This design was run with modified .lib files in place of the original ASAP7 PDK's. Gate delays, capacitances and power were changed (see the excerpt below), so these are not the results of the original ASAP7. The PDK's .lef, .gds and wire RC files are unchanged.

--- src/rtl/tff_count_sched_pkg.sv ---
// Shared state encodings and direction constants for the T-flip-flop count sequencer.
package tff_count_sched_pkg;

   typedef enum logic [2:0] {
      StIdle = 3'd0,
      StLoad = 3'd1,
      StRun  = 3'd2,
      StHold = 3'd3,
      StDone = 3'd4
   } state_e;

   localparam logic DirUp = 1'b0;
   localparam logic DirDn = 1'b1;

endpackage

--- src/rtl/tff_count_sched_bank.sv ---
// Bank of toggle flip-flops: each bit inverts when its T input is high.
module tff_count_sched_bank #(
   parameter int unsigned WIDTH = 4
) (
   input  logic             Clk,
   input  logic             Rstn,
   input  logic [WIDTH-1:0] T,
   output logic [WIDTH-1:0] Q
);

   // Toggle register; the only path that changes Q.
   always_ff @(posedge Clk or negedge Rstn) begin
      if (!Rstn) begin
         Q <= '0;
      end else begin
         Q <= Q ^ T;
      end
   end

endmodule

--- src/rtl/tff_count_sched.sv ---
// One-shot up/down counter sequencer driving a toggle flip-flop bank.
module tff_count_sched
   import tff_count_sched_pkg::*;
#(
   parameter int unsigned WIDTH = 4
) (
   input  logic             Clk,
   input  logic             Rstn,
   input  logic             Start,
   input  logic             Stop,
   input  logic             Dir,
   input  logic [WIDTH-1:0] Limit,
   output logic [WIDTH-1:0] Count,
   output logic [WIDTH-1:0] T_vec,
   output logic             Busy,
   output logic             Done
);

   state_e           state_q, state_d;
   logic             dir_r;
   logic [WIDTH-1:0] limit_r;
   logic [WIDTH-1:0] init_val;
   logic [WIDTH-1:0] step_vec;
   logic             term;

   tff_count_sched_bank #(
      .WIDTH (WIDTH)
   ) u_bank (
      .Clk  (Clk),
      .Rstn (Rstn),
      .T    (T_vec),
      .Q    (Count)
   );

   // State register.
   always_ff @(posedge Clk or negedge Rstn) begin
      if (!Rstn) begin
         state_q <= StIdle;
      end else begin
         state_q <= state_d;
      end
   end

   // Capture direction and limit only when a count is accepted from idle.
   always_ff @(posedge Clk or negedge Rstn) begin
      if (!Rstn) begin
         dir_r   <= DirUp;
         limit_r <= '0;
      end else if (state_q == StIdle && Start) begin
         dir_r   <= Dir;
         limit_r <= Limit;
      end
   end

   // Load target and terminal detection.
   always_comb begin
      init_val = (dir_r == DirDn) ? limit_r : '0;
      term     = (dir_r == DirDn) ? (Count == '0) : (Count == limit_r);
   end

   // Ripple toggle vector: a bit toggles when all lower bits are 1 (up) or 0 (down).
   always_comb begin
      logic carry;
      step_vec = '0;
      carry    = 1'b1;
      for (int i = 0; i < WIDTH; i++) begin
         step_vec[i] = carry;
         carry       = carry & ((dir_r == DirDn) ? ~Count[i] : Count[i]);
      end
   end

   // Next-state and toggle vector selection.
   always_comb begin
      state_d = state_q;
      T_vec   = '0;
      unique case (state_q)
         StIdle: begin
            if (Start) state_d = StLoad;
         end
         StLoad: begin
            // Toggle exactly the bits that differ from the start value.
            T_vec   = Count ^ init_val;
            state_d = StRun;
         end
         StRun: begin
            if (Stop) begin
               state_d = StHold;
            end else if (term) begin
               state_d = StDone;
            end else begin
               T_vec = step_vec;
            end
         end
         StHold: begin
            if (Stop) begin
               state_d = StIdle;
            end else if (Start) begin
               state_d = StRun;
            end
         end
         StDone: begin
            state_d = StIdle;
         end
         default: begin
            state_d = StIdle;
         end
      endcase
   end

   // Status flags decoded from the state register.
   always_comb begin
      Busy = (state_q == StLoad) || (state_q == StRun) || (state_q == StHold);
      Done = (state_q == StDone);
   end

endmodule

--- config.mk ---
export PLATFORM = asap7
export DESIGN_NAME = tff_count_sched
export DESIGN_NICKNAME = d
export VERILOG_FILES = /design/src/rtl/tff_count_sched_pkg.sv /design/src/rtl/tff_count_sched_bank.sv /design/src/rtl/tff_count_sched.sv
export SDC_FILE = /design/constraint.sdc
export NUM_CORES = 1
export LEC_CHECK = 0
export ABC_AREA = 1
export BC_NLDM_LIB_FILES = /design/modified/asap7sc7p5t_AO_RVT_FF_nldm_211120.lib /design/modified/asap7sc7p5t_INVBUF_RVT_FF_nldm_220122.lib /design/modified/asap7sc7p5t_OA_RVT_FF_nldm_211120.lib /design/modified/asap7sc7p5t_SIMPLE_RVT_FF_nldm_211120.lib /design/modified/asap7sc7p5t_SEQ_RVT_FF_nldm_220123.lib
export BUFFER_PORTS_ARGS = -buffer_cell BUFx2_ASAP7_75t_R
export CAP_MARGIN = 25
export CORE_MARGIN = 3
export CORE_UTILIZATION = 45
export CORNER = BC
export CTS_BUF_LIST = BUFx4_ASAP7_75t_R
export CTS_CLUSTER_DIAMETER = 15
export DETAILED_ROUTE_END_ITERATION = 6
export HOLD_SLACK_MARGIN = 12.0
export PLACE_DENSITY = 0.76
export SLEW_MARGIN = 15
export SYNTH_ARGS = -nofsm -noshare
export SYNTH_HDL_FRONTEND = slang
export SYNTH_SLANG_ARGS = --single-unit
--- constraint.sdc ---
# times in ps, capacitances in fF
create_clock -name Clk -period 370 [get_ports Clk]
set_clock_uncertainty 20 [all_clocks]
set_input_delay 37 -clock Clk [delete_from_list [all_inputs] [get_ports Clk]]
set_output_delay 37 -clock Clk [all_outputs]
set_load 1 [all_outputs]
--- asap7_excerpts/config.mk ---
# From asap7/config.mk (excerpt)
# The design's config.mk overrides what is set with ?=.
export DONT_USE_CELLS          = *x1p*_ASAP7* *xp*_ASAP7*
export DONT_USE_CELLS          += SDF* ICG*
export PLACE_DENSITY ?= 0.60
export MIN_ROUTING_LAYER       ?= M2
export MIN_CLK_ROUTING_LAYER   ?= M4
export MAX_ROUTING_LAYER       ?= M7
--- asap7_excerpts/tech.lef ---
# From asap7/lef/asap7_tech_1x_201209.lef (excerpt)
LAYER M2
  TYPE ROUTING ;
  DIRECTION HORIZONTAL ;
  WIDTH 0.018 ;
  PITCH 0.045 0.036 ;
END M2
LAYER M3
  TYPE ROUTING ;
  DIRECTION VERTICAL ;
  PITCH 0.036 ;
  WIDTH 0.018 ;
END M3
LAYER M4
  TYPE ROUTING ;
  DIRECTION HORIZONTAL ;
  PITCH 0.048 ;
  WIDTH 0.024 ;
END M4
LAYER M5
  TYPE ROUTING ;
  DIRECTION VERTICAL ;
  PITCH 0.048 ;
  WIDTH 0.024 ;
END M5
LAYER M6
  TYPE ROUTING ;
  DIRECTION HORIZONTAL ;
  PITCH 0.064 ;
  WIDTH 0.032 ;
END M6
LAYER M7
  TYPE ROUTING ;
  DIRECTION VERTICAL ;
  PITCH 0.064 ;
  WIDTH 0.032 ;
  TYPE ROUTING ;
  DIRECTION VERTICAL ;
END M7
# From asap7/lef/asap7sc7p5t_28_R_1x_220121a.lef (excerpt)
SITE asap7sc7p5t
  CLASS CORE ;
  SIZE 0.054 BY 0.270 ;
END asap7sc7p5t
--- asap7_excerpts/setRC.tcl ---
# From asap7/setRC.tcl (excerpt)
# Resistance in kohm and capacitance in fF, per um of wire. Final timing uses extracted values instead.
set_layer_rc -layer M2 -resistance 4.62311E-02 -capacitance 1.84542E-01
set_layer_rc -layer M3 -resistance 3.63251E-02 -capacitance 1.53955E-01
set_layer_rc -layer M4 -resistance 2.03083E-02 -capacitance 1.89434E-01
set_layer_rc -layer M5 -resistance 1.93005E-02 -capacitance 1.71593E-01
set_layer_rc -layer M6 -resistance 1.18619E-02 -capacitance 1.76146E-01
set_layer_rc -layer M7 -resistance 1.25311E-02 -capacitance 1.47030E-01
set_wire_rc -signal -resistance 3.23151E-02 -capacitance 1.73323E-01
set_wire_rc -clock -resistance 5.13971E-02 -capacitance 1.44549E-01
--- asap7_excerpts/modified/cells.lib ---
/* Modified .lib (not the original ASAP7 values) */
/* An excerpt, not the whole library; the values are the modified ones that the flow read. Cells:
   for some kinds of gate, the type with the most total area after synthesis (run 1). It also covers
   part of the worst setup path after synthesis (run 1). Delay tables are given for some arcs of
   that path, cut to the rows and columns near its slews and loads. The other tables are samples,
   cut to their first index points. Units and nominal conditions, the same in each file, are given
   once. Other cells, attributes and tables are omitted. */
/* /design/modified/asap7sc7p5t_AO_RVT_FF_nldm_211120.lib (modified) */
library (asap7sc7p5t_AO_RVT_FF_nldm_211120) {
  delay_model : table_lookup;
  capacitive_load_unit (1,ff);
  leakage_power_unit : "1pW";
  time_unit : "1ps";
  voltage_unit : "1V";
  nom_voltage : 0.77;
  lu_table_template (delay_template_7x7_x1) {
    variable_1 : input_net_transition;
    variable_2 : total_output_net_capacitance;
  }
  cell (AO21x1_ASAP7_75t_R) {
    area : 0.08748;
    leakage_power () {
      value : 56.5904;
    }
    pin (Y) {
      direction : output;
      function : "(A1 * A2) + (B)";
      timing () {
        related_pin : "A1";
        timing_sense : positive_unate;
        timing_type : combinational;
        cell_rise (delay_template_7x7_x1) {
          index_1 ("5, 10");
          index_2 ("0.72, 1.44");
          values ( \
            "12.7977, 15.1586", \
            "13.709, 16.0737" \
          );
        }
      }
    }
    pin (A1) {
      direction : input;
      capacitance : 0.78741;
    }
    pin (A2) {
      direction : input;
      capacitance : 0.8054;
    }
    pin (B) {
      direction : input;
      capacitance : 0.805768;
    }
  }
}
/* /design/modified/asap7sc7p5t_INVBUF_RVT_FF_nldm_220122.lib (modified) */
library (asap7sc7p5t_INVBUF_RVT_FF_nldm_211120) {
  lu_table_template (delay_template_7x7_x1) {
    variable_1 : input_net_transition;
    variable_2 : total_output_net_capacitance;
  }
  cell (BUFx6f_ASAP7_75t_R) {
    area : 0.1458;
    leakage_power () {
      value : 182.651;
    }
    pin (Y) {
      direction : output;
      function : "A";
      timing () {
        related_pin : "A";
        timing_sense : positive_unate;
        timing_type : combinational;
        cell_rise (delay_template_7x7_x1) {
          index_1 ("5, 10, 20");
          index_2 ("2.88, 5.76, 11.52");
          values ( \
            "13.3037, 15.3252, 18.8208", \
            "15.1787, 17.1899, 20.6552", \
            "18.1956, 20.2301, 23.7104" \
          );
        }
      }
    }
    pin (A) {
      direction : input;
      capacitance : 1.39982;
    }
  }
  cell (INVx1_ASAP7_75t_R) {
    area : 0.04374;
    leakage_power () {
      value : 26.4191;
    }
    pin (Y) {
      direction : output;
      function : "!A";
    }
    pin (A) {
      direction : input;
      capacitance : 0.731576;
    }
  }
  cell (INVx4_ASAP7_75t_R) {
    area : 0.08748;
    pin (Y) {
      direction : output;
      function : "!A";
      timing () {
        related_pin : "A";
        timing_sense : negative_unate;
        timing_type : combinational;
        cell_rise (delay_template_7x7_x1) {
          index_1 ("20, 40");
          index_2 ("2.88, 5.76, 11.52");
          values ( \
            "8.86918, 12.0408, 16.9339", \
            "11.7535, 15.9435, 22.531" \
          );
        }
      }
    }
    pin (A) {
      direction : input;
      capacitance : 2.77483;
    }
  }
}
/* /design/modified/asap7sc7p5t_OA_RVT_FF_nldm_211120.lib (modified) */
library (asap7sc7p5t_OA_RVT_FF_nldm_211120) {
  lu_table_template (delay_template_7x7_x1) {
    variable_1 : input_net_transition;
    variable_2 : total_output_net_capacitance;
  }
  cell (OA21x2_ASAP7_75t_R) {
    area : 0.10206;
    leakage_power () {
      value : 58.0126;
    }
    pin (Y) {
      direction : output;
      function : "(A1 * B) + (A2 * B)";
      timing () {
        related_pin : "A1";
        timing_sense : positive_unate;
        timing_type : combinational;
        cell_rise (delay_template_7x7_x1) {
          index_1 ("5, 10");
          index_2 ("1.44, 2.88");
          values ( \
            "18.4627, 21.45", \
            "20.1879, 23.1758" \
          );
        }
      }
    }
    pin (A1) {
      direction : input;
      capacitance : 0.902801;
    }
    pin (A2) {
      direction : input;
      capacitance : 0.946795;
    }
    pin (B) {
      direction : input;
      capacitance : 0.929029;
    }
  }
}
/* /design/modified/asap7sc7p5t_SIMPLE_RVT_FF_nldm_211120.lib (modified) */
library (asap7sc7p5t_SIMPLE_RVT_FF_nldm_250407) {
  lu_table_template (delay_template_7x7) {
    variable_1 : input_net_transition;
    variable_2 : total_output_net_capacitance;
  }
  power_lut_template (power_template_7x7) {
    variable_1 : input_transition_time;
    variable_2 : total_output_net_capacitance;
  }
  cell (AND3x1_ASAP7_75t_R) {
    area : 0.08748;
    cell_leakage_power : 48.3617;
    leakage_power () {
      value : 48.3617;
    }
    pin (Y) {
      direction : output;
      function : "(A * B * C)";
    }
    pin (A) {
      direction : input;
      capacitance : 0.666388;
    }
    pin (B) {
      direction : input;
      capacitance : 0.624696;
    }
    pin (C) {
      direction : input;
      capacitance : 0.658325;
    }
  }
  cell (AND3x2_ASAP7_75t_R) {
    area : 0.10206;
    pin (Y) {
      direction : output;
      function : "(A * B * C)";
      timing () {
        related_pin : "C";
        timing_sense : positive_unate;
        timing_type : combinational;
        cell_rise (delay_template_7x7) {
          index_1 ("5, 10, 20, 40");
          index_2 ("1.44, 2.88");
          values ( \
            "30.2463, 34.4971", \
            "31.2569, 35.5017", \
            "33.1094, 37.3563", \
            "36.0273, 40.3563" \
          );
        }
      }
    }
    pin (A) {
      direction : input;
      capacitance : 0.667209;
    }
    pin (B) {
      direction : input;
      capacitance : 0.624582;
    }
    pin (C) {
      direction : input;
      capacitance : 0.658428;
    }
  }
  cell (NAND2x2_ASAP7_75t_R) {
    area : 0.1458;
    cell_leakage_power : 68.6421;
    leakage_power () {
      value : 68.6421;
    }
    pin (Y) {
      direction : output;
      function : "(!A) + (!B)";
      timing () {
        related_pin : "B";
        timing_sense : negative_unate;
        timing_type : combinational;
        cell_rise (delay_template_7x7) {
          index_1 ("10, 20, 40");
          index_2 ("2.88, 5.76, 11.52");
          values ( \
            "10.8453, 15.1756, 23.5848", \
            "14.002, 18.8114, 27.2484", \
            "18.4712, 24.7842, 34.6729" \
          );
        }
      }
      internal_power () {
        related_pin : "B";
        rise_power (power_template_7x7) {
          index_1 ("5, 10");
          index_2 ("1.44, 2.88");
          values ( \
            "0.35495, 0.387369", \
            "0.324055, 0.352343" \
          );
        }
      }
    }
    pin (A) {
      direction : input;
      capacitance : 2.35098;
    }
    pin (B) {
      direction : input;
      capacitance : 2.48837;
    }
  }
  cell (NOR2x1_ASAP7_75t_R) {
    area : 0.08748;
    cell_leakage_power : 33.0285;
    leakage_power () {
      value : 33.0285;
    }
    pin (Y) {
      direction : output;
      function : "(!A * !B)";
      timing () {
        related_pin : "B";
        timing_sense : negative_unate;
        timing_type : combinational;
        cell_fall (delay_template_7x7) {
          index_1 ("20, 40, 80");
          index_2 ("2.88, 5.76");
          values ( \
            "15.4542, 22.2862", \
            "19.8073, 28.2686", \
            "25.6, 36.8097" \
          );
        }
      }
      internal_power () {
        related_pin : "B";
        rise_power (power_template_7x7) {
          index_1 ("5, 10, 20");
          index_2 ("0.72, 1.44, 2.88");
          values ( \
            "0.384633, 0.393522, 0.400671", \
            "0.37475, 0.382122, 0.391836", \
            "0.373004, 0.376744, 0.382939" \
          );
        }
      }
    }
    pin (A) {
      direction : input;
      capacitance : 1.49253;
    }
    pin (B) {
      direction : input;
      capacitance : 1.51274;
    }
  }
  cell (OR4x1_ASAP7_75t_R) {
    area : 0.10206;
    cell_leakage_power : 36.8767;
    leakage_power () {
      value : 36.8767;
    }
    pin (Y) {
      direction : output;
      function : "(A) + (B) + (C) + (D)";
      timing () {
        related_pin : "A";
        timing_sense : positive_unate;
        timing_type : combinational;
        cell_rise (delay_template_7x7) {
          index_1 ("5, 10, 20");
          index_2 ("0.72, 1.44, 2.88");
          values ( \
            "13.3919, 16.157, 21.3426", \
            "15.3054, 18.0738, 23.2746", \
            "17.943, 20.7666, 26.0117" \
          );
        }
      }
    }
    pin (A) {
      direction : input;
      capacitance : 0.926271;
    }
    pin (B) {
      direction : input;
      capacitance : 0.865239;
    }
    pin (C) {
      direction : input;
      capacitance : 0.863391;
    }
    pin (D) {
      direction : input;
      capacitance : 0.888925;
    }
  }
  cell (TIEHIx1_ASAP7_75t_R) {
    area : 0.04374;
    cell_leakage_power : 0.492962;
    leakage_power () {
      value : 0.492962;
    }
    pin (H) {
      direction : output;
      function : "1";
    }
  }
  cell (XOR2x2_ASAP7_75t_R) {
    area : 0.16038;
    cell_leakage_power : 86.746;
    leakage_power () {
      value : 86.746;
    }
    pin (Y) {
      direction : output;
      function : "(A * !B) + (!A * B)";
      timing () {
        related_pin : "A";
        timing_sense : non_unate;
        timing_type : combinational;
        cell_rise (delay_template_7x7) {
          index_1 ("5, 10");
          index_2 ("1.44, 2.88");
          values ( \
            "20.185, 22.444", \
            "21.4671, 23.7298" \
          );
        }
      }
    }
    pin (A) {
      direction : input;
      capacitance : 1.27466;
    }
    pin (B) {
      direction : input;
      capacitance : 1.38463;
    }
  }
}
/* /design/modified/asap7sc7p5t_SEQ_RVT_FF_nldm_220123.lib (modified) */
library (asap7sc7p5t_SEQ_RVT_FF_nldm_220123) {
  lu_table_template (delay_template_7x7) {
    variable_1 : input_net_transition;
    variable_2 : total_output_net_capacitance;
  }
  power_lut_template (passive_power_template_7x1) {
    variable_1 : input_transition_time;
  }
  cell (DFFASRHQNx1_ASAP7_75t_R) {
    area : 0.37908;
    leakage_power () {
      value : 106.776;
    }
    pin (QN) {
      direction : output;
      function : "IQN";
      timing () {
        related_pin : "CLK";
        timing_sense : non_unate;
        timing_type : rising_edge;
        cell_fall (delay_template_7x7) {
          index_1 ("5, 10");
          index_2 ("2.88, 5.76, 11.52");
          values ( \
            "75.2781, 90.7877, 115.8", \
            "77.7541, 93.2591, 118.271" \
          );
        }
      }
    }
    pin (CLK) {
      direction : input;
      capacitance : 0.533341;
      internal_power () {
        when : "(!D * !RESETN * !SETN * !QN)";
        rise_power (passive_power_template_7x1) {
          index_1 ("5, 10, 20");
          values ( \
            "0.19401, 0.191203, 0.188484" \
          );
        }
      }
    }
    pin (D) {
      direction : input;
      capacitance : 0.660835;
    }
    pin (RESETN) {
      direction : input;
      capacitance : 0.851084;
    }
    pin (SETN) {
      direction : input;
      capacitance : 1.23433;
    }
    ff (IQN,IQNN) {
      clear : "!SETN";
      clocked_on : "CLK";
      next_state : "!D";
      preset : "!RESETN";
    }
  }
}
# results with the modified .lib
[Yosys cells after proc, flatten, opt, wreduce, memory -nomap -nowiden]
Cells that the tools add are included.
Operators by class
  reduce and logical (&&, ||, !) cells: 6
  equality and inequality tests: 8
  mux-type cells: 14
  bitwise logic cells: 7
Operators by type and width (count)
  3-bit 2-to-1 mux: 5
  4-bit 2-to-1 mux: 3
  3-bit case mux with 4 select lines: 1
  4-bit case mux with 2 select lines: 1
  4-bit bitwise XOR: 2
  3-bit by 2-bit equality test with 1-bit output (second input constant): 2
  3-bit != test (second input constant): 2
  4-bit equality test: 1
  4-bit logical NOT: 1
  1-bit 2-to-1 mux: 4
  3-bit by 1-bit equality test with 1-bit output (second input constant): 1
  3-bit equality test (second input constant): 1
  3-bit logical NOT: 1
  1-bit inverter: 3
  3-bit AND reduction: 1
  1-bit bitwise AND: 2
  1-bit logical OR: 2
  2-bit != test (second input constant): 1
  1-bit logical AND: 1
Word-level totals
  input port bits: 9
  word-level logic and storage cells: 39
  register bits: 12
  output and inout bits: 10

[Logic depth before layout (Yosys ltp)]
Gate-level depths: netlist (run 1).
  depth in word-level cells: 8
  depth in mapped cells: 10
  depth with buffers taken out: 9

[Cells and area by module]
From an unflattened synthesis (run 1), not the netlist that was laid out.
Unflattened totals
  cells, all modules: 104
  area total of the unflattened synthesis: 13.953 sq um
Modules (own cells, without submodules)
  tff_count_sched: area each 11.518 sq um, seq. area each 3.033 sq um, cells each 91, times used 1
  tff_count_sched_bank: area each 2.435 sq um, seq. area each 1.516 sq um, cells each 13, times used 1

[Worst setup path after synthesis (run 1)]
No wires, ideal clock.
  kind: register to register
  from: reg state_q[0]
  to: reg state_q[2]
  path slack: 101.0 ps
  data arrival time: 224.7 ps
  data required time: 325.7 ps
  stages on the path, launching flop included: 7
  library setup time: 24.3 ps
  path through: DFFASRHQNx1 > NAND3x1 > NOR2x1 > NAND2x2 > NOR2x2 > INVx4 > AND3x2
On the way
  cells in the longest elaborated chain, start to end: 3
  elaborated cells on any way between the ends: 9
  classes of those cells: eq/ne: 6; mux: 1; reduce/logical: 2
RTL lines
  from (decl): RTL line tff_count_sched.sv:19  | state_e state_q, state_d;
  from (signal assigned): RTL line tff_count_sched.sv:38  | state_q <= StIdle;
  from (signal assigned): RTL line tff_count_sched.sv:40  | state_q <= state_d;
  3-bit by 2-bit equality test with 1-bit output or 3-bit logical NOT (tied branches): RTL line tff_count_sched.sv:76  | unique case (state_q)
  3-bit != test (no source line) or 2-bit != test (tied branches)
  3-bit AND reduction (no source line)
Several ways; a longest one is shown, not always the timed one.
A chain may end at the register's enable or synchronous reset.

[Worst setup path in the final report (run 1)]
  from: reg dir_r
  to: out T_vec[0]
On the way
  cells in the longest elaborated chain, start to end: 4
  elaborated cells on any way between the ends: 6
  classes of those cells: mux: 5; bitwise: 1
RTL lines
  from (decl): RTL line tff_count_sched.sv:20  | logic dir_r;
  from (signal assigned): RTL line tff_count_sched.sv:47  | dir_r <= DirUp;
  from (signal assigned): RTL line tff_count_sched.sv:50  | dir_r <= Dir;
  1-bit 2-to-1 mux: RTL line tff_count_sched.sv:58  | term = (dir_r == DirDn) ? (Count == '0) : (Count == limit_r);
  4-bit 2-to-1 mux: RTL line tff_count_sched.sv:88  | end else if (term) begin
  4-bit 2-to-1 mux: RTL line tff_count_sched.sv:86  | if (Stop) begin
  4-bit case mux with 2 select lines (*): RTL line tff_count_sched.sv:76
  to (decl): RTL line tff_count_sched.sv:14  | output logic [WIDTH-1:0] T_vec,
Every way passes the cells marked *; elsewhere a longest branch is shown, timed or not.

[The excerpt's cells in the synthesized netlist (run 1)]
Instances and area
  DFFASRHQNx1: count 12, area of all instances 4.549 sq um
  NOR2x1: count 13, area of all instances 1.137 sq um
  NAND2x2: count 6, area of all instances 0.875 sq um
  XOR2x2: count 5, area of all instances 0.802 sq um
  INVx1: count 15, area of all instances 0.656 sq um
  AO21x1: count 7, area of all instances 0.612 sq um
  BUFx6f: count 4, area of all instances 0.583 sq um
  AND3x1: count 6, area of all instances 0.525 sq um
  OA21x2: count 4, area of all instances 0.408 sq um
  INVx4: count 2, area of all instances 0.175 sq um
  AND3x2: count 1, area of all instances 0.102 sq um
  OR4x1: count 1, area of all instances 0.102 sq um
  TIEHIx1: count 1, area of all instances 0.044 sq um
  types not in the excerpt (13): count 30, area of all instances 3.630 sq um
  all cells: count 107, area of all instances 14.201 sq um

[Worst setup path after synthesis (run 1), arc by arc]
No wires, ideal clock.
Start of the path
  kind: register to register
  launch clock arrival: 0.0 ps
Arc by arc
  DFFASRHQNx1: timing arc CLK -> QN, transitions rise -> fall, input slew 0.0 ps, fanout 5, load 6.47 fF, arc delay 91.4 ps
  NAND3x1: timing arc C -> Y, transitions fall -> rise, input slew 70.3 ps, fanout 2, load 2.24 fF, arc delay 36.6 ps
  NOR2x1: timing arc B -> Y, transitions rise -> fall, input slew 39.2 ps, fanout 2, load 3.10 fF, arc delay 20.3 ps
  NAND2x2: timing arc B -> Y, transitions fall -> rise, input slew 24.1 ps, fanout 2, load 4.64 fF, arc delay 18.1 ps
  NOR2x2: timing arc A -> Y, transitions rise -> fall, input slew 22.0 ps, fanout 5, load 7.54 fF, arc delay 19.3 ps
  INVx4: timing arc A -> Y, transitions fall -> rise, input slew 25.1 ps, fanout 2, load 3.01 fF, arc delay 9.8 ps
  AND3x2: timing arc C -> Y, transitions rise -> rise, input slew 11.5 ps, fanout 1, load 0.66 fF, arc delay 29.2 ps
At the end point
  data arrival time: 224.7 ps
  data required time: 325.7 ps
  path slack: 101.0 ps

# results with the modified .lib
==> flow_summary.ini, run 1 <==
[power_and_ir_drop]
ir_worst_vdd_uv = 11920
power.density_mw_per_mm2 = 24340
seqPwrFrac = 0.222
cellLeakagePower_uw = 0.006417
switchingPower_uw = 255.9
power.internal_uw = 199.4
combPwrFrac = 0.714
power_uw = 455.2
clockPowerShare = 0.064
sw_frac_of_total = 0.5621

[layout]
synthToLayoutAreaGrowth_pct = 31.72
final_cell_mix = 42 x BUFx2, 16 x INVx1, 13 x NOR2x1
layout_commonest_cell = BUFx2
nNetsFinal = 171
diodes = 0
drive_above_1_share = 0.4845

[floorplan]
rows = 19
io_pins = 19
die_h_um = 11.62
die_area_um2 = 135.0
start_util = 0.4977
coreArea_um2 = 28.53
die_x_um = 11.62

[yosys]
synth_comb_area_leader = simple AND/OR/NAND/NOR gates
netlist_instances = 107
ys_seq_area_frac = 0.3203
synth_top_area_frac = 0.3203
synth-compound-area-share = 0.1170
yosysTopAreaCell = DFFASRHQNx1
yosysWarningCount = 1
synthTopCellsByArea = DFFASRHQNx1 32%, NOR2x1 8.0%, NAND2x2 6.2%
synth_xor_area_frac = 0.1150
syn_area_per_cell_um2 = 0.1327
synth-adder-area-share = 0
ys_types = 26
synthSimpleGateAreaFrac = 0.3234
ys_seq_elements = 12
syn_area_um2 = 14.20

[clocking]
cts_tree = done
cts.path.max_buffers = 2
clkTransAtPathRegs_ps = 15
numCtsBuffers = 3
cts.sinks = 12
cts_setup_buffers = 0
clock_latency_ps = 44
clockRootBuffer = BUFx4
h-tree-depth = 1

[place]
portBuffers = 18
dp_hpwl_um = 229.1
routabilityCongestion = 0.4727

[global_routing]
busiest_layer = M3
grt_max_degree = 13
grtUsagem3 = 0.05816
grtUsagem2 = 0.04723
use_m4 = 0.02193
grt_pass1_wl_um = 486
grt-ovfl-total = 0
grt_pass1_vias = 1108
grt_usage = 0.02754

[timing]
worst_pin_slew_ps = 120.8
slew_viol_final = 0
fmax_mhz = 2836
max-slew-margin-rel = 0.6226
setup_viol = 0
finalCritPeriodShare = 0.9530
setup_tns_ps = 0
grt_setup_unrepaired = no
hold_viol = 0
period_needed_ps = 352.6

[min_path]
min_path_type = in -> reg
whs_path_depth = 4

[routing]
drt-initial-drc-count = 6
viasPerCell = 5.070
vias = 1009
final_antenna_net_count = 0
drt_pass1_iterations = 2
routedWlPerCell_um = 1.407
routed_wl_um = 280
drcViolationCount = 0

[setup_path]
critPathKind = reg -> out
worst-r2r-cell-count = 9
crit_path_start_kind = flop
cp-end-kind = output pin
worstPathCellList = INVx3, AOI21x1, NAND2x2, NOR2x2, NOR2x2, NOR2x1, INVx1, BUFx2
crit_arrival_ps = 296
cp.required_ps = 313
path_common_cell = NOR2x2
critPathMaxFanout = 7
slowest_delay_ps = 115
crit_slowest_cell = DFFASRHQNx1

[flow_run]
max_cap_viol_count = 0

[run_status]
status = complete, no violations
[sequential cells by signal (all words and copies together) (netlist names)]
name	count
limit_r	4
state_q	3
u_bank.Q	4
dir_r	1
[cell families (layout without fill, tap and decap cells)]
logic type      count (synthesis)  after routing
simple gates                   42             42
buf+inv                        26             69
compound gates                 16             16
flops                          12             12
xor+xnor                       10             10
other cells                     1             12
[per-stage QoR]
step                  util  cell area, um2  cells  hold slack (ps)  setup WS [ps]
CTS                 0.6556           18.71    199            12.06          17.70
floorplan                -           14.68    118           -10.21          101.0
finish              0.6556           18.71    199            12.25          17.39
global placement    0.5820           16.61    171            10.93          69.38
global route        0.6556           18.71    199            14.03          5.831
detailed placement  0.5820           16.61    171            11.08          69.23
[what timing repair did]
| action | 4_1_cts | 5_1_grt |
|---|---|---|
| hold buffers | 24 | 0 |
| gates resized for setup | 0 | 0 |
| endpoints found under the hold margin | 20 | 0 |
| endpoints found under the setup margin | 0 | 0 |
[Yosys cell counts]
| master | n |
|---|---|
| NAND3x2 | 1 |
| XNOR2x1 | 2 |
| AND3x2 | 1 |
| NOR2x1 | 13 |
| AND3x1 | 6 |
| AOI21x1 | 4 |
| INVx4 | 2 |
| AO21x1 | 7 |
| AOI211x1 | 1 |
| OA21x2 | 4 |
| INVx3 | 1 |
| XNOR2x2 | 3 |
| NAND2x2 | 6 |
| OR4x1 | 1 |
| NAND2x1 | 5 |
| NOR2x2 | 2 |
| BUFx6f | 4 |
| XOR2x2 | 5 |
| INVx2 | 4 |
| OR3x1 | 1 |
| NAND3x1 | 2 |
| NOR3x1 | 1 |
| TIEHIx1 | 1 |
| DFFASRHQNx1 | 12 |
| INVx1 | 15 |
| AND2x2 | 3 |
[final timing paths]
| check | start | endpoint | slack, ps |
|---|---|---|---|
| min | Start | state_q[2] | 12 |
| max in group asynchronous | Rstn | u_bank.Q[2] | 294 |
| min in group asynchronous | Rstn | u_bank.Q[0] | 21 |
| max reg2reg | dir_r | state_q[1] | 78 |
| max | dir_r | T_vec[0] | 17 |
| min reg2reg | u_bank.Q[1] | u_bank.Q[1] | 66 |
[final cells by class]
class	instances	area, um2
fillers	143	9.827
multi-input cells	68	7.888
flip-flops and latches	12	4.549
repair buffers	43	3.149
inverters	22	1.137
well taps	38	1.108
tie cells	12	0.5249
clock buffers	3	0.3062
clock inverters	1	0.04374
[power by group through the flow]
stage                     clock network, uW  logic [uW]  registers [uW]
after CTS                              29.7         327             101
after floorplan                           0         300            80.7
final                                  29.3         325             101
after global placement                    0         310             101
after global routing                   31.1         344             103
after detailed placement                  0         313             102
[routing by layer]
| layer | part of all wire | vias to the layer above | wire [um] |
|---|---|---|---|
| M1 | - | 415 | - |
| M2 | 0.33 | 541 | 93 |
| M3 | 0.51 | 40 | 142 |
| M4 | 0.12 | 13 | 33 |
| M5 | 0.039 | 0 | 11 |
| M6 | 0 | 0 | 0 |
| M7 | 0 | - | 0 |
[critical path, delay by kind of cell, from the launching register on]
kind | cells | cell delay (ps)
DFF | 1 | 115
and+or+nand+nor | 4 | 68
buffers and inverters | 3 | 50
AOI/OAI and AO/OA | 1 | 16
No activity file was read; power rests on OpenSTA's default activity.
==> run 2, diff against run 1 <==
- ABC_AREA: 1 -> default
- SKIP_CTS_REPAIR_TIMING: default -> 1
# results with the modified .lib
==> run 2 against run 1 <==
Net effect: combinational power is 7.7% lower; worst hold slack better by 1.2 ps; critical endpoint is now T_vec[1]; core utilization shrank 0.58 points; highest routed layer unchanged; register-to-register slack worse by 24 ps; cell count decreased by 4.0%; setup slack lost 9.1 ps; largest cell class unchanged; global-route usage fell by 0.33 points; maximum frequency shrank 2.5%; die area down 2.0%.
==> flow_summary.ini, run 2 <==
[floorplan]
die_h_um = 11.50
io_pins = 19
coreArea_um2 = 27.98
die_x_um = 11.50
die_area_um2 = 132.3
rows = 19
start_util = 0.4872

[global_routing]
grt_pass1_wl_um = 420
grt-ovfl-total = 0
grt_pass1_vias = 902
grt_max_degree = 14
grt_usage = 0.02420

[yosys]
synth_top_flop_cell = DFFASRHQNx1
ys_types = 27
synth-compound-area-share = 0.1979
yosysWarningCount = 1
synth_comb_area_leader = simple AND/OR/NAND/NOR gates
async_flop_share = 1.000
yosysTopAreaCell = DFFASRHQNx1
netlist_instances = 101
syn_area_per_cell_um2 = 0.1350
synth_top_area_frac = 0.3337
synthTopCellsByArea = DFFASRHQNx1 33%, XNOR2x2 8.2%, AO21x1 6.4%
ys_seq_elements = 12
synth_commonest_cells = 12 x DFFASRHQNx1, 10 x AO21x1, 10 x NOR2x1
synth-adder-area-share = 0
synth_xor_area_frac = 0.1187
syn_area_um2 = 13.63
ys_seq_area_frac = 0.3337
yosysMostFrequentCell = DFFASRHQNx1
synthSimpleGateAreaFrac = 0.2481

[clocking]
clockRootBuffer = BUFx4
clkTransAtPathRegs_ps = 16
cts.path.max_buffers = 2
cts_tree = done
cts.sinks = 12
numCtsBuffers = 3
h-tree-depth = 1
clock_latency_ps = 44

[timing]
whs_ps = 13.48
slew_viol_final = 0
fmax_mhz = 2765
worst_pin_slew_ps = 126.9
period_needed_ps = 361.7
hold_viol = 0
setup_viol = 0
finalCritPeriodShare = 0.9776
max-slew-margin-rel = 0.6034

[power_and_ir_drop]
sw_frac_of_total = 0.5012
power.internal_uw = 204.2
combPwrFrac = 0.732
cellLeakagePower_uw = 0.006258
switchingPower_uw = 205.3
seqPwrFrac = 0.198
power.density_mw_per_mm2 = 22520
clockPowerShare = 0.070
ir_worst_vdd_uv = 9802

[routing]
wl_m3_um = 137
final_antenna_net_count = 0
wl_m2_um = 100
drt_pass1_iterations = 3
routed_wl_um = 288
routedWlPerCell_um = 1.508
viasPerCell = 5.539
vias = 1058
drcViolationCount = 0
drt-initial-drc-count = 16
wl_m4_um = 33

[setup_path]
critPathKind = reg -> out
slowest_delay_ps = 95
crit_arrival_ps = 305
cp-end-kind = output pin
worstPathCellList = XNOR2x2, AND5x2, AOI211x1, AND2x2, AO21x1, BUFx2
crit_start = u_bank.Q[3]
critPathMaxFanout = 5
r2r_start = state_q[1]
cp.required_ps = 313
crit_path_start_kind = flop
crit_slowest_cell = DFFASRHQNx1

[layout]
diodes = 0
nNetsFinal = 164
stdcell_area_um2 = 18.18
drive_above_1_share = 0.4771
synthToLayoutAreaGrowth_pct = 33.37
final_cell_mix = 37 x BUFx2, 12 x DFFASRHQNx1, 12 x TIEHIx1
postLayoutCoreUtil = 0.6498
largestRegisters = limit_r (4), u_bank.Q (4), state_q (3)
nFillCells = 163
layout_commonest_cell = BUFx2

[place]
routabilityCongestion = 0.4601
portBuffers = 18
place_area_um2 = 16.49
dp_hpwl_um = 233.1

[min_path]
min_path_type = in -> reg
hp-start = Stop

[run_status]
status = complete, no violations

[flow_run]
max_cap_viol_count = 0
[run 2: changes by cell type after synthesis, sizes merged, moves of 4 or more]
cell / previous run / this run
OR3: 1 / 8
INV: 22 / 10
AOI21: 4 / 0
AND3: 7 / 3
NAND2: 11 / 4
NOR2: 15 / 10
BUF: 4 / 8
[run 2: through the flow]
step / power [uW] / instances / setup WS [ps] / TNS, ps
after floorplan: 331.7 / 112 / 38.79 / 0
after global placement: 368.2 / 169 / 60.82 / 0
after detailed placement: 372.8 / 169 / 57.26 / 0
after CTS: 401.0 / 172 / 7.982 / 0
after global routing: 427.1 / 191 / -0.08582 / -0.08582
final: 409.5 / 191 / 8.302 / 0
[run 2: worst paths after layout]
| path | to | slack [ps] | cells past startpoint |
|---|---|---|---|
| worst max-delay path | T_vec[1] | 8 | 6 |
| worst min-delay path | state_q[1] | 13 | 4 |
| worst max register to register | u_bank.Q[1] | 54 | 6 |
| worst min register to register | state_q[1] | 68 | 2 |
| max in group asynchronous | state_q[1] | 295 | 5 |
| min in group asynchronous | u_bank.Q[1] | 19 | 5 |
[run 2: cell type report]
type	count	area, um2	area share
multi-input combinational	70	7.698	0.4234
timing repair buffer	46	3.543	0.1949
tap	38	1.108	0.06095
inverter	10	0.4520	0.02486
tie	12	0.5249	0.02887
sequential	12	4.549	0.2502
clock buffer	3	0.3062	0.01684
[run 2: cells by family (layout without fill, tap and decap cells)]
group / count (synthesis) / after routing
flops: 12 / 12
other cells: 1 / 12
simple gates: 35 / 35
xor+xnor: 10 / 10
buf+inv: 18 / 59
compound gates: 25 / 25
[run 2: power by group through the flow]
stage | logic (uW) | registers, uW | clock network (uW)
after CTS | 291 | 81.2 | 28.5
final | 300 | 81.2 | 28.7
after global routing | 314 | 83.1 | 30.1
after floorplan | 254 | 77.3 | 0
after detailed placement | 291 | 82.0 | 0
after global placement | 287 | 81.0 | 0
[run 2: worst max-delay path, delay by kind of cell, from the launching register on]
kind	cells	cell delay [ps]
compound gates	2	38
xor+xnor	1	25
buf+inv	1	17
flops	1	95
simple gates	2	84
[run 2: layer usage]
| layer | part of all wire | vias to the layer above | track usage |
|---|---|---|---|
| M6 | 0 | 0 | 0 |
| M2 | 0.35 | 557 | 0.04874 |
| M4 | 0.11 | 14 | 0.01597 |
| M3 | 0.48 | 53 | 0.04416 |
| M1 | - | 434 | - |
| M7 | 0 | - | 0 |
| M5 | 0.059 | 0 | 0.01014 |
==> run 3, diff against run 2 <==
- BUFFER_PORTS_ARGS: -buffer_cell BUFx2_ASAP7_75t_R -> default
- DONT_BUFFER_PORTS: default -> 1
- PLACE_DENSITY: 0.76 -> 0.7
# results with the modified .lib
==> run 3 against run 2 <==
Net effect: routed wire length is 9.7% higher; highest routed layer unchanged; clock power is 3% higher; sequential cell count stayed put; register-to-register slack worse by 9.5 ps; global-route usage is 0.17 points higher; first-iteration DRC count is 44% higher; design area is 2.7% lower; maximum frequency is 0.29% lower.
==> flow_summary.ini, run 3 (synthesis results as in run 2) <==
[global_routing]
grt_max_degree = 14
grt-ovfl-total = 0
grt_pass1_wl_um = 449
grt_usage = 0.02593
grt_pass1_vias = 959

[routing]
routed_wl_um = 316
drcViolationCount = 0
routedWlPerCell_um = 1.708
wl_m4_um = 40
wl_m2_um = 95
final_antenna_net_count = 0
drt-initial-drc-count = 23
viasPerCell = 6.005
vias = 1111
wl_m3_um = 164
drt_pass1_iterations = 2

[layout]
nNetsFinal = 157
seq_area_um2 = 4.549
drive_above_1_share = 0.4490
final_cell_mix = 28 x BUFx2, 12 x DFFASRHQNx1, 12 x TIEHIx1
diodes = 0
multi_input_area_um2 = 7.698
fin_cells = 185
layout_commonest_cell = BUFx2
nFillCells = 161
synthToLayoutAreaGrowth_pct = 29.74
largestRegisters = limit_r (4), u_bank.Q (4), state_q (3)
postLayoutCoreUtil = 0.6321

[run_status]
status = complete, no violations

[timing]
whs_ps = 12.39
worst_pin_slew_ps = 129.5
max-slew-margin-rel = 0.5954
setup_tns_ps = 0
slew_viol_final = 0
hold_viol = 0
finalCritPeriodShare = 0.9804
setup_viol = 0
period_needed_ps = 362.7
fmax_mhz = 2757

[floorplan]
die_area_um2 = 132.3
rows = 19
coreArea_um2 = 27.98
start_util = 0.4872
die_h_um = 11.50
die_x_um = 11.50
io_pins = 19

[power_and_ir_drop]
cellLeakagePower_uw = 0.006038
ir_worst_vdd_uv = 9014
power_uw = 402.3
power.density_mw_per_mm2 = 22750

[place]
dp.cells = 150
routabilityCongestion = 0.4580
dp_hpwl_um = 234.2
portBuffers = 0

[clocking]
clockRootBuffer = BUFx4
clock_latency_ps = 44
h-tree-depth = 1
cts_tree = done
numCtsBuffers = 3
cts.path.max_buffers = 2
cts.sinks = 12
clkTransAtPathRegs_ps = 15

[setup_path]
crit_arrival_ps = 306
cp-end-kind = output pin
critPathKind = reg -> out
critPathMaxFanout = 9
cp.required_ps = 313
crit_path_start_kind = flop
worst-r2r-cell-count = 6

[flow_run]
max_cap_viol_count = 0

[min_path]
min_path_type = in -> reg
whs_path_depth = 4
[run 3: report_power, final]
group | switching (uW) | total (uW) | leakage (uW) | internal, uW
Combinational | 162 | 298 | 0.00509 | 137
Sequential | 25.9 | 74.3 | 0.000779 | 48.4
Clock | 16.9 | 29.6 | 0.000173 | 12.7
[run 3: final cells by class]
class	count	share of cell area
clock buffers	3	0.01731
flip-flops and latches	12	0.2572
repair buffers	39	0.1698
multi-input cells	70	0.4353
inverters	10	0.02556
tie cells	12	0.02968
well taps	38	0.06265
clock inverters	1	0.002473
[run 3: worst paths after layout]
| check | slack (ps) | startpoint | endpoint |
|---|---|---|---|
| min in group asynchronous | 21 | Rstn | state_q[2] |
| hold reg to reg | 65 | state_q[0] | state_q[1] |
| hold / removal | 12 | Stop | state_q[1] |
| setup reg to reg | 44 | dir_r | u_bank.Q[2] |
| setup / recovery | 7 | state_q[1] | T_vec[1] |
| max in group asynchronous | 293 | Rstn | u_bank.Q[3] |
[run 3: per-layer routing]
metal / up-vias / GRT usage / share of wire
M7: - / 0 / 0
M2: 597 / 0.04498 / 0.30
M6: 0 / 0 / 0
M4: 15 / 0.01745 / 0.13
M3: 77 / 0.05219 / 0.52
M5: 0 / 0.01252 / 0.047
M1: 422 / - / -
[run 3: worst max-delay path: stages, from the launching register on]
cell         delay [ps]
DFFASRHQNx1          89
OR4x1                65
AOI211x1             52
AND2x2               37
AO21x1               16
[run 3: stage by stage]
step	instance area, um2	worst slack [ps]
after floorplan	14.11	38.79
after global placement	15.03	43.71
after detailed placement	15.03	39.97
after CTS	15.38	0.06098
after global routing	17.69	-1.646
final	17.69	7.262
